### src/rtl/alu_cmd_ctrl.sv
// -----------------------------------------------------------------------------
// alu_cmd_ctrl
//
// Purpose
//   Turns a byte-serial command stream into one ALU operation and sends the
//   result back as a single response byte. A command frame is four bytes:
//   0xCC (sync), A, B, FUN. Only FUN[3:0] selects the ALU function.
//
//   Sequence: IDLE -> GET_A -> GET_B -> GET_FUN -> ISSUE -> WAIT_RES -> SEND
//   -> IDLE. ISSUE is one cycle with alu_en=1. WAIT_RES captures the first
//   alu_out qualified by out_valid. SEND offers the result until the
//   transmitter accepts it.
//
// Handshakes
//   rx_valid : one-cycle strobe. Each high cycle delivers exactly one rx_data
//              byte. The byte is consumed only in IDLE, GET_A, GET_B and
//              GET_FUN. Bytes arriving in any other state are dropped.
//   out_valid: sampled only in WAIT_RES. The first high cycle there is the
//              result.
//   tx       : valid/ready, where ready = !tx_busy. tx_valid and tx_data stay
//              stable while tx_busy=1. A cycle with tx_valid=1 and tx_busy=0
//              is the single transfer. tx_valid drops on the next cycle.
//
// Ports
//   clk        in   single clock, rising edge
//   rst        in   synchronous reset, active low
//   rx_data    in   [7:0]   received command byte
//   rx_valid   in           strobe qualifying rx_data
//   A, B       out  [dataWidth-1:0]  ALU operands (registered)
//   alu_fun    out  [3:0]   ALU function select (registered)
//   alu_en     out          one-cycle ALU enable, high only in ISSUE
//   alu_out    in   [dataWidth-1:0]  ALU result
//   out_valid  in           qualifies alu_out
//   tx_data    out  [7:0]   response byte (result register)
//   tx_valid   out          response byte offered
//   tx_busy    in           transmitter cannot accept a byte
//   err        out          one-cycle pulse on ALU timeout
//   fsm_state  out  [2:0]   current FSM state, for debug and checkers
//
// Build option
//   ALU_TIMEOUT_EN : when defined, WAIT_RES gives up after 16 cycles without
//   out_valid. It then loads 0xEE as the result, pulses err and sends the
//   byte. When not defined, WAIT_RES waits indefinitely and err is tied to 0.
// -----------------------------------------------------------------------------
module alu_cmd_ctrl #(
    parameter int dataWidth = 8
) (
    input  logic                 clk,
    input  logic                 rst,
    input  logic [7:0]           rx_data,
    input  logic                 rx_valid,
    output logic [dataWidth-1:0] A,
    output logic [dataWidth-1:0] B,
    output logic [3:0]           alu_fun,
    output logic                 alu_en,
    input  logic [dataWidth-1:0] alu_out,
    input  logic                 out_valid,
    output logic [7:0]           tx_data,
    output logic                 tx_valid,
    input  logic                 tx_busy,
    output logic                 err,
    output logic [2:0]           fsm_state
);

    typedef enum logic [2:0] {
        IDLE     = 3'd0,
        GET_A    = 3'd1,
        GET_B    = 3'd2,
        GET_FUN  = 3'd3,
        ISSUE    = 3'd4,
        WAIT_RES = 3'd5,
        SEND     = 3'd6
    } state_t;

    localparam logic [7:0] SYNC_BYTE = 8'hCC;

    state_t               state;
    logic [dataWidth-1:0] result_q;

`ifdef ALU_TIMEOUT_EN
    localparam logic [dataWidth-1:0] TIMEOUT_RESULT = 8'hEE;
    localparam logic [3:0]           TIMEOUT_LAST   = 4'hF;

    // Counts completed WAIT_RES cycles that had no out_valid. It holds 15
    // during the 16th cycle, so the timeout fires on that cycle's edge.
    logic [3:0] wait_cnt;
    logic       err_q;
`endif

    always_ff @(posedge clk) begin
        if (!rst) begin
            state    <= IDLE;
            A        <= '0;
            B        <= '0;
            alu_fun  <= '0;
            alu_en   <= 1'b0;
            result_q <= '0;
            tx_valid <= 1'b0;
`ifdef ALU_TIMEOUT_EN
            wait_cnt <= '0;
            err_q    <= 1'b0;
`endif
        end else begin
            // Pulse outputs default low. Only the transition that needs a
            // pulse raises them for one cycle.
            alu_en <= 1'b0;
`ifdef ALU_TIMEOUT_EN
            err_q  <= 1'b0;
`endif
            case (state)
                IDLE: begin
                    // Wait for the sync byte. Any other byte is ignored.
                    if (rx_valid && (rx_data == SYNC_BYTE)) begin
                        state <= GET_A;
                    end
                end

                // Inside a frame, 0xCC is ordinary data. It does not resync.
                GET_A: begin
                    if (rx_valid) begin
                        A     <= rx_data;
                        state <= GET_B;
                    end
                end

                GET_B: begin
                    if (rx_valid) begin
                        B     <= rx_data;
                        state <= GET_FUN;
                    end
                end

                GET_FUN: begin
                    if (rx_valid) begin
                        alu_fun <= rx_data[3:0];
                        // Registered alu_en is high exactly while in ISSUE.
                        alu_en  <= 1'b1;
                        state   <= ISSUE;
                    end
                end

                ISSUE: begin
                    // Any out_valid seen during this cycle is ignored.
                    state <= WAIT_RES;
`ifdef ALU_TIMEOUT_EN
                    wait_cnt <= '0;
`endif
                end

                WAIT_RES: begin
                    if (out_valid) begin
                        // A real result wins, even on the 16th cycle.
                        result_q <= alu_out;
                        tx_valid <= 1'b1;
                        state    <= SEND;
`ifdef ALU_TIMEOUT_EN
                    end else if (wait_cnt == TIMEOUT_LAST) begin
                        result_q <= TIMEOUT_RESULT;
                        tx_valid <= 1'b1;
                        err_q    <= 1'b1;
                        state    <= SEND;
                    end else begin
                        wait_cnt <= wait_cnt + 4'd1;
`endif
                    end
                end

                SEND: begin
                    // The accepting cycle is the transfer. Drop valid next.
                    if (!tx_busy) begin
                        tx_valid <= 1'b0;
                        state    <= IDLE;
                    end
                end

                default: begin
                    state    <= IDLE;
                    tx_valid <= 1'b0;
                end
            endcase
        end
    end

    assign tx_data   = result_q;
    assign fsm_state = state;

`ifdef ALU_TIMEOUT_EN
    assign err = err_q;
`else
    assign err = 1'b0;
`endif

endmodule

### config.mk
export PLATFORM = asap7
export DESIGN_NAME = alu_cmd_ctrl
export DESIGN_NICKNAME = d
export VERILOG_FILES = /design/src/rtl/alu_cmd_ctrl.sv
export SDC_FILE = /design/constraint.sdc
export NUM_CORES = 1
export LEC_CHECK = 0
export ABC_AREA = 1
export BUFFER_PORTS_ARGS = -buffer_cell BUFx4_ASAP7_75t_R
export CORE_UTILIZATION = 47
export CORNER = TC
export CTS_CLUSTER_SIZE = 8
export DETAILED_ROUTE_END_ITERATION = 12
export PLACE_DENSITY_LB_ADDON = 0.2
export SYNTH_ARGS = -nofsm -noshare
export SYNTH_HDL_FRONTEND = slang
export SYNTH_SLANG_ARGS = --single-unit
### constraint.sdc
# times in ps, capacitances in fF
create_clock -name clk -period 240 [get_ports clk]
set_clock_uncertainty 20 [all_clocks]
set_input_delay 36 -clock clk [delete_from_list [all_inputs] [get_ports clk]]
set_output_delay 36 -clock clk [all_outputs]
set_load 2 [all_outputs]
Yosys cells after proc, flatten, opt, wreduce, memory -nomap -nowiden --
Index checks and enable logic that the tools add are counted.
Storage, ports and cells: bits of input ports 21, register bits 33, word-level logic and storage cells 42
Operators by class: reduce and logical (&&, ||, !) cells 10, equality and inequality tests 13, bitwise operators 1, multiplexer cells 11
Operators with widths (number):
- 3-bit one-hot mux with 7 select lines | 1
- 3-bit 2-to-1 mux | 6
- 2-bit != test, second input constant | 6
- 2-bit AND reduction | 5
- 3-bit equality test, second input constant | 3
- 8-bit equality test, second input constant | 1
- 3-bit by 2-bit equality test with 1-bit output, second input constant | 2
- 6-bit AND reduction | 1
- 5-bit OR reduction | 1
- 3-bit by 1-bit equality test with 1-bit output, second input constant | 1
- 3-bit zero test | 1
- 1-bit 2-to-1 mux | 3
- 1-bit one-hot mux with 3 select lines | 1
- 3-bit AND reduction | 1
- 1-bit logical AND | 1
- 1-bit NOT | 1

Logic depth before layout (Yosys ltp) --
Gate-level depths: netlist (run 1).
word-level depth 4, mapped depth 8, depth with buffers taken out 7

Worst setup path after synthesis (run 1) --
OpenSTA, ideal clock, no wires.
path kind register -> register, start reg state[2] (netlist: fsm_state[2]), end reg state[2] (netlist: fsm_state[2]), cell stages (with the launch flop) 8, library setup time 20.3 ps, arrival time 220.1 ps, slack -20.4 ps, cells stage by stage DFFHQNx1 INVx3 NAND3x1 OAI21x1 NOR2x2 AOI21x1 NOR2x1 NOR2x2
Between the ends: cells in the longest elaborated chain, start to end 3, elaborated cells on any way between the ends 15
Ends and longest elaborated chain:
- start, declared | line 77 | state_t state;
- start signal, assigned | line 92 | state <= IDLE;
- start signal, assigned | line 114 | state <= GET_A;
- start signal, assigned | line 122 | state <= GET_B;
- 3-bit by 1-bit equality test with 1-bit output (tied with other cells) | line 110 | case (state)
- 2-bit != test (no line)
- 6-bit AND reduction (no line)
Several ways; a longest one is shown, not always the timed one. A chain may end at the register's enable or synchronous reset.

Worst setup path after layout (run 1) --
start reg state[1] (netlist: fsm_state[1]), end reg state[2] (netlist: fsm_state[2])
The elaborated chain is that of the path after synthesis.

==> reports/metrics.yaml, run 1 <==
run_status:
  outcome: "finished, violations left"
  failed_checks: "negative setup slack"
logic_synthesis:
  synth_area_leaders: "DFFHQNx1 (42%), NAND2x1 (10%), OA211x2 (10%)"
  synth_xor_area_share_pct: 0
  synth_comb_area_leader: "compound AO/OA/AOI/OAI gates"
  syn_avg_cell_area_um2: 0.124
  yosys.area_share.adder_pct: 0
  synth-seq-cells: 33
  ys_warn_count: 1
  synth_fp_nets: 204
  yosys.area.top_type: "DFFHQNx1"
  synth_cells: 183
  ys_seq_area_share_pct: 42.5
  synth_area_um2: 22.7
  synth_cell_types: 23
  yosys.area_share.simple_pct: 19.9
  synth-compound-area-share_pct: 23.3
  synth_top_cells_by_count: "INVx1 (41), DFFHQNx1 (33), NAND2x1 (27), OA211x2 (20), OA21x2 (16)"
  synthFlopType: "DFFHQNx1"
  synth_top_area_share_pct: 42.5
  async_flop_share_pct: 0
  yosysMostFrequentCell: "INVx1"
cts:
  insertion_delay_ps: 52
  cts_root_buf: "BUFx2"
  cts_tree: "done"
  clock_sinks: 33
  numCtsBuffers: 5
  clk_pin_slew_ps: 34
  h-tree-depth: 2
  cts_buffer_depth: 2
pwr:
  ir_drop_mv: 4.34
  switching_share_pct: 23.6
  p_sw_mw: 0.0939
  p_seq_share_pct: 43.5
  p_clk_share_pct: 39.0
  pwr-share-comb_pct: 17.5
  p_total_mw: 0.398
  intPower_mw: 0.304
  powerDensity_nw_per_um2: 12300
  power_leakage_nw: 37.6
floorplanning:
  rows: 25
  start_util_pct: 48.6
  core-area_um2: 46.7
  die_area_um2: 80.0
  dieWidth_um: 8.94
  io_pins: 55
  die_height_um: 8.94
route:
  via_per_inst: 5.54
  routedWlPerCell_um: 1.43
  vias: 1729
  drc: 0
  wl_um: 445
  drtPass1Iterations: 2
  drt_iter0_markers: 21
  ant_nets: 0
final_layout:
  num-nets-final: 282
  drive_gt1_share_pct: 52.7
  area_delta_synth_final_pct: 42.3
  diodes: 0
  stdcell_area_um2: 32.2
timing:
  fmax_mhz: 4090
  rsz0062_at_grt: "true"
  fin_ws_ps: -4.52
  setup_tns_ps: -4.75
  setup_viol: 2
  hold_viol: 0
  post-route-min-period_ps: 245
  finalCritPeriodShare_pct: 102
  maxSlewViolCount: 0
  max-slew-margin-rel_pct: 82.8
  worstMarginPinSlew_ps: 54.9
global_route:
  gr-usage-all-layers_pct: 7.51
  grt_pass1_vias: 1686
  gr-total-overflow: 0
  grt_max_degree: 31
  grt_pass1_wl_um: 753
place:
  pre_cts_ws_ps: -8.93
  dpl.hpwl_um: 324
  gp_congestion: 0.498
  portBuffers: 53
  placed_area_um2: 29.4
worst_setup_path:
  critPathArrivalTime_ps: 268
  startpoint_type: "flop"
  end_kind: "flop"
  worstPathCellList: "BUFx6f -> NOR2x1 -> NAND2x1 -> OAI21x1 -> NOR2x2 -> AOI21x1 -> NOR2x1 -> NOR2x2"
  critPathKind: "reg2reg"
  crit_fanout: 4
  slowest_stage: "DFFHQNx1"
  crit_path_max_incr_delay_ps: 58
  worst_ep_required_time_ps: 264
min_path:
  hp-class: "in2reg"
run:
  cap_violations: 0
repair_timing:
item / CTS / global route
pin swaps: 3 / 3
cloned: 1 / 0
hold buffers: 8 / 5
setup buffers: 5 / 0
hold endpoints to repair: 8 / 5
setup endpoints to repair: 21 / 23
gates resized for setup: 3 / 1
logic make-up after synthesis:
kind of cell,after synthesis
compound gates,48
buf+inv,54
flops,33
other cells,1
simple gates,47
sequential cells by signal, summed over array words and instances (netlist names):
register / cells
tx_valid: 1
A: 8
tx_data: 8
alu_en: 1
fsm_state: 3
B: 8
alu_fun: 4
layout by cell type (no fill, tap or decap), types with 3 or more instances in the layout:
| master | Yosys | final |
|---|---|---|
| BUFx6f | 3 | 3 |
| NOR2x2 | 3 | 3 |
| AO21x1 | 3 | 3 |
| NOR2x1 | 8 | 8 |
| OAI21x1 | 4 | 4 |
| NAND2x1 | 27 | 27 |
| AOI21x1 | 5 | 5 |
| BUFx2 | 5 | 18 |
| OA21x2 | 16 | 16 |
| INVx1 | 41 | 41 |
| OA211x2 | 20 | 20 |
| BUFx4 | 0 | 52 |
| DFFHQNx1 | 33 | 31 |
| BUFx3 | 0 | 10 |
final timing paths:
kind | from | end | slack, ps | depth (start not counted)
max reg2reg | fsm_state[1] | fsm_state[2] | -5 | 8
max | fsm_state[1] | fsm_state[2] | -5 | 8
min reg2reg | tx_valid | tx_valid | 49 | 2
min | rx_data[4] | B[4] | 2 | 2
cell type report:
type / count / area, µm²
clock buffer: 8 / 1.21
multi-input combinational: 96 / 10.0
tap: 50 / 1.46
fill: 273 / 14.4
inverter: 45 / 2.14
timing repair buffer: 79 / 7.68
tie: 1 / 0.0437
sequential: 33 / 9.65
per-layer routing:
metal	vias to the layer above	routed length [µm]	track usage, %
M4	32	39	3.25
M6	0	0	0
M5	0	25	3.13
M7	-	0	0
M2	884	164	15.1
M1	723	-	-
M3	90	215	15.2
power by group through the flow:
stage | Combinational, mW | Sequential (mW) | Clock, mW
detailed placement | 0.0617 | 0.181 | 0
finish | 0.0696 | 0.173 | 0.155
CTS | 0.0682 | 0.173 | 0.156
floorplan | 0.0364 | 0.182 | 0
global placement | 0.0615 | 0.181 | 0
global route | 0.0730 | 0.173 | 0.161
critical path: cells and delay by family, from the launching register on:
family,cells,cell delay (ps)
AND/OR/NAND/NOR,5,85
buffers and inverters,1,26
AO/OA/AOI/OAI,2,44
flip-flops,1,58
metrics by stage:
stage	cells	util [%]	hold WS, ps
after floorplan	183	-	26.8
after global placement	285	62.9	50.2
after detailed placement	285	62.9	48.4
after CTS	307	68.1	0.685
after global routing	312	69.1	0.615
final	312	69.1	2.34
No activity file was read; power rests on OpenSTA's default activity.
==> inputs of run 2 (changes only) <==
- PLACE_DENSITY: not set -> 0.81
- PLACE_DENSITY_LB_ADDON: 0.2 -> not set
==> reports/metrics.yaml, run 2 (synthesis results as in run 1) <==
final_layout:
  final_common_cell: "BUFx4"
  area_delta_synth_final_pct: 49.1
  diodes: 0
  num-nets-final: 294
  fill_cells: 248
  layout_common_cells: "BUFx4 (50), INVx1 (41), DFFHQNx1 (31), NAND2x1 (26)"
  drive_gt1_share_pct: 56.4
global_route:
  grt_pass1_vias: 1675
  grt_pass1_wl_um: 727
  gr-usage-all-layers_pct: 7.35
  grt_max_degree: 31
  gr-total-overflow: 0
worst_setup_path:
  cp-endpoint: "B[4]"
  startpoint: "fsm_state[2]"
  crit_cells: 6
  critPathKind: "reg2reg"
  reg2reg_to: "B[4]"
  crit_top_cell: "BUFx6f"
  reg2reg_depth: 6
  critPathArrivalTime_ps: 275
  worst_ep_required_time_ps: 268
  crit_family: "flip-flops"
  end_kind: "flop"
  r2r_slack_ps: -8
  slowest_stage: "DFFHQNx2"
  worstPathCellList: "BUFx6f -> BUFx6f -> AND3x4 -> NAND2x2 -> NAND2x1 -> OA211x2"
  startpoint_type: "flop"
  crit_fanout: 8
  worst-path-buf-inv: 2
  crit_path_max_incr_delay_ps: 71
  reg2reg_from: "fsm_state[2]"
route:
  routedWlPerCell_um: 1.47
  wl_m3_um: 230
  drc: 0
  via_per_inst: 5.53
  m2Wirelength_um: 172
  wl_um: 475
  drtPass1Iterations: 4
  ant_nets: 0
  drt_iter0_markers: 9
  wl_m4_um: 46
  vias: 1787
cts:
  cts_buffer_depth: 2
  cts_tree: "done"
  clk_pin_slew_ps: 30
  cts_root_buf: "BUFx2"
  clock_sinks: 33
  numCtsBuffers: 5
  insertion_delay_ps: 52
  h-tree-depth: 2
floorplanning:
  rows: 25
  io_pins: 55
  dieWidth_um: 8.94
  core-area_um2: 46.7
  die_height_um: 8.94
  die_area_um2: 80.0
  start_util_pct: 48.6
place:
  gp_congestion: 0.499
  dpl.hpwl_um: 322
  pre_cts_ws_ps: -10.0
  portBuffers: 53
timing:
  rsz0062_at_grt: "true"
  worstMarginPinSlew_ps: 54.3
  setup_tns_ps: -54.7
  finalCritPeriodShare_pct: 103
  fmax_mhz: 4040
  post-route-min-period_ps: 248
  fin_ws_ps: -7.54
  hold_viol: 0
  setup_viol: 13
  max-slew-margin-rel_pct: 83.0
  maxSlewViolCount: 0
pwr:
  powerDensity_nw_per_um2: 9990
  power_leakage_nw: 41.6
  ir_drop_mv: 2.05
run_status:
  outcome: "finished, violations left"
  failed_checks: "negative setup slack"
run:
  cap_violations: 0
min_path:
  hp-class: "in2reg"
-- run 2: where the power goes --
group	internal [mW]	total, mW	leakage (nW)	switching, mW
combinational	0.0429	0.0791	33.7	0.0362
clock	0.0328	0.0850	0.546	0.0521
sequential	0.171	0.173	7.33	0.00259
total	0.247	0.338	41.6	0.0909
-- run 2: worst min-delay path by stage --
stage | depth (start not counted) | slack [ps] | endpoint | startpoint
global route | 2 | 1 | B[6] | rx_data[6]
CTS | 2 | 0.7 | B[7] | rx_data[7]
global placement | 2 | 47 | tx_valid | tx_valid
floorplan | 1 | 27 | tx_data[0] | alu_out[0]
finish | 2 | 4 | B[6] | rx_data[6]
detailed placement | 2 | 47 | tx_valid | tx_valid
-- run 2: worst reg2reg max path: cells and delay by family, from the launching register on --
family | cells | stage delay [ps]
compound gates | 1 | 36
flops | 1 | 71
buf+inv | 2 | 44
simple gates | 3 | 72
-- run 2: area by class of cell --
cell class	instances	area [µm²]	area share (%)
multi-input cells	96	10.6	31.5
flip-flops and latches	33	9.65	28.6
clock buffers	7	0.554	1.64
tie cells	1	0.0437	0.129
repair buffers	91	9.30	27.5
inverters	45	2.14	6.34
well taps	50	1.46	4.32
-- run 2: timing repair --
item,4_1_cts,5_1_grt
gates cloned,1,1
resized for setup,14,13
pin swaps,13,12
setup buffers,6,7
hold buffers,8,6
endpoints found under the setup margin,18,29
hold endpoints to repair,8,8
-- run 2: through the flow --
step           util, %  power [mW]  std cells  cell area [µm²]  hold WS, ps
4_1_cts           68.7       0.331        309             32.0        0.663
2_1_floorplan        -       0.218        183             22.7         26.8
3_5_place_dp      63.4       0.243        287             29.6         47.5
5_1_grt           72.4       0.347        323             33.8        0.953
6_report          72.4       0.338        323             33.8         3.54
3_3_place_gp      63.4       0.243        287             29.6         46.6
-- run 2: metal layers --
layer / vias to the layer above / part of all wire [%] / track usage, %
M2: 919 / 36 / 14.1
M3: 92 / 48 / 14.0
M1: 745 / - / -
M6: 0 / 0 / 0
M4: 31 / 9.7 / 4.35
M5: 0 / 5.3 / 3.79
M7: - / 0 / 0
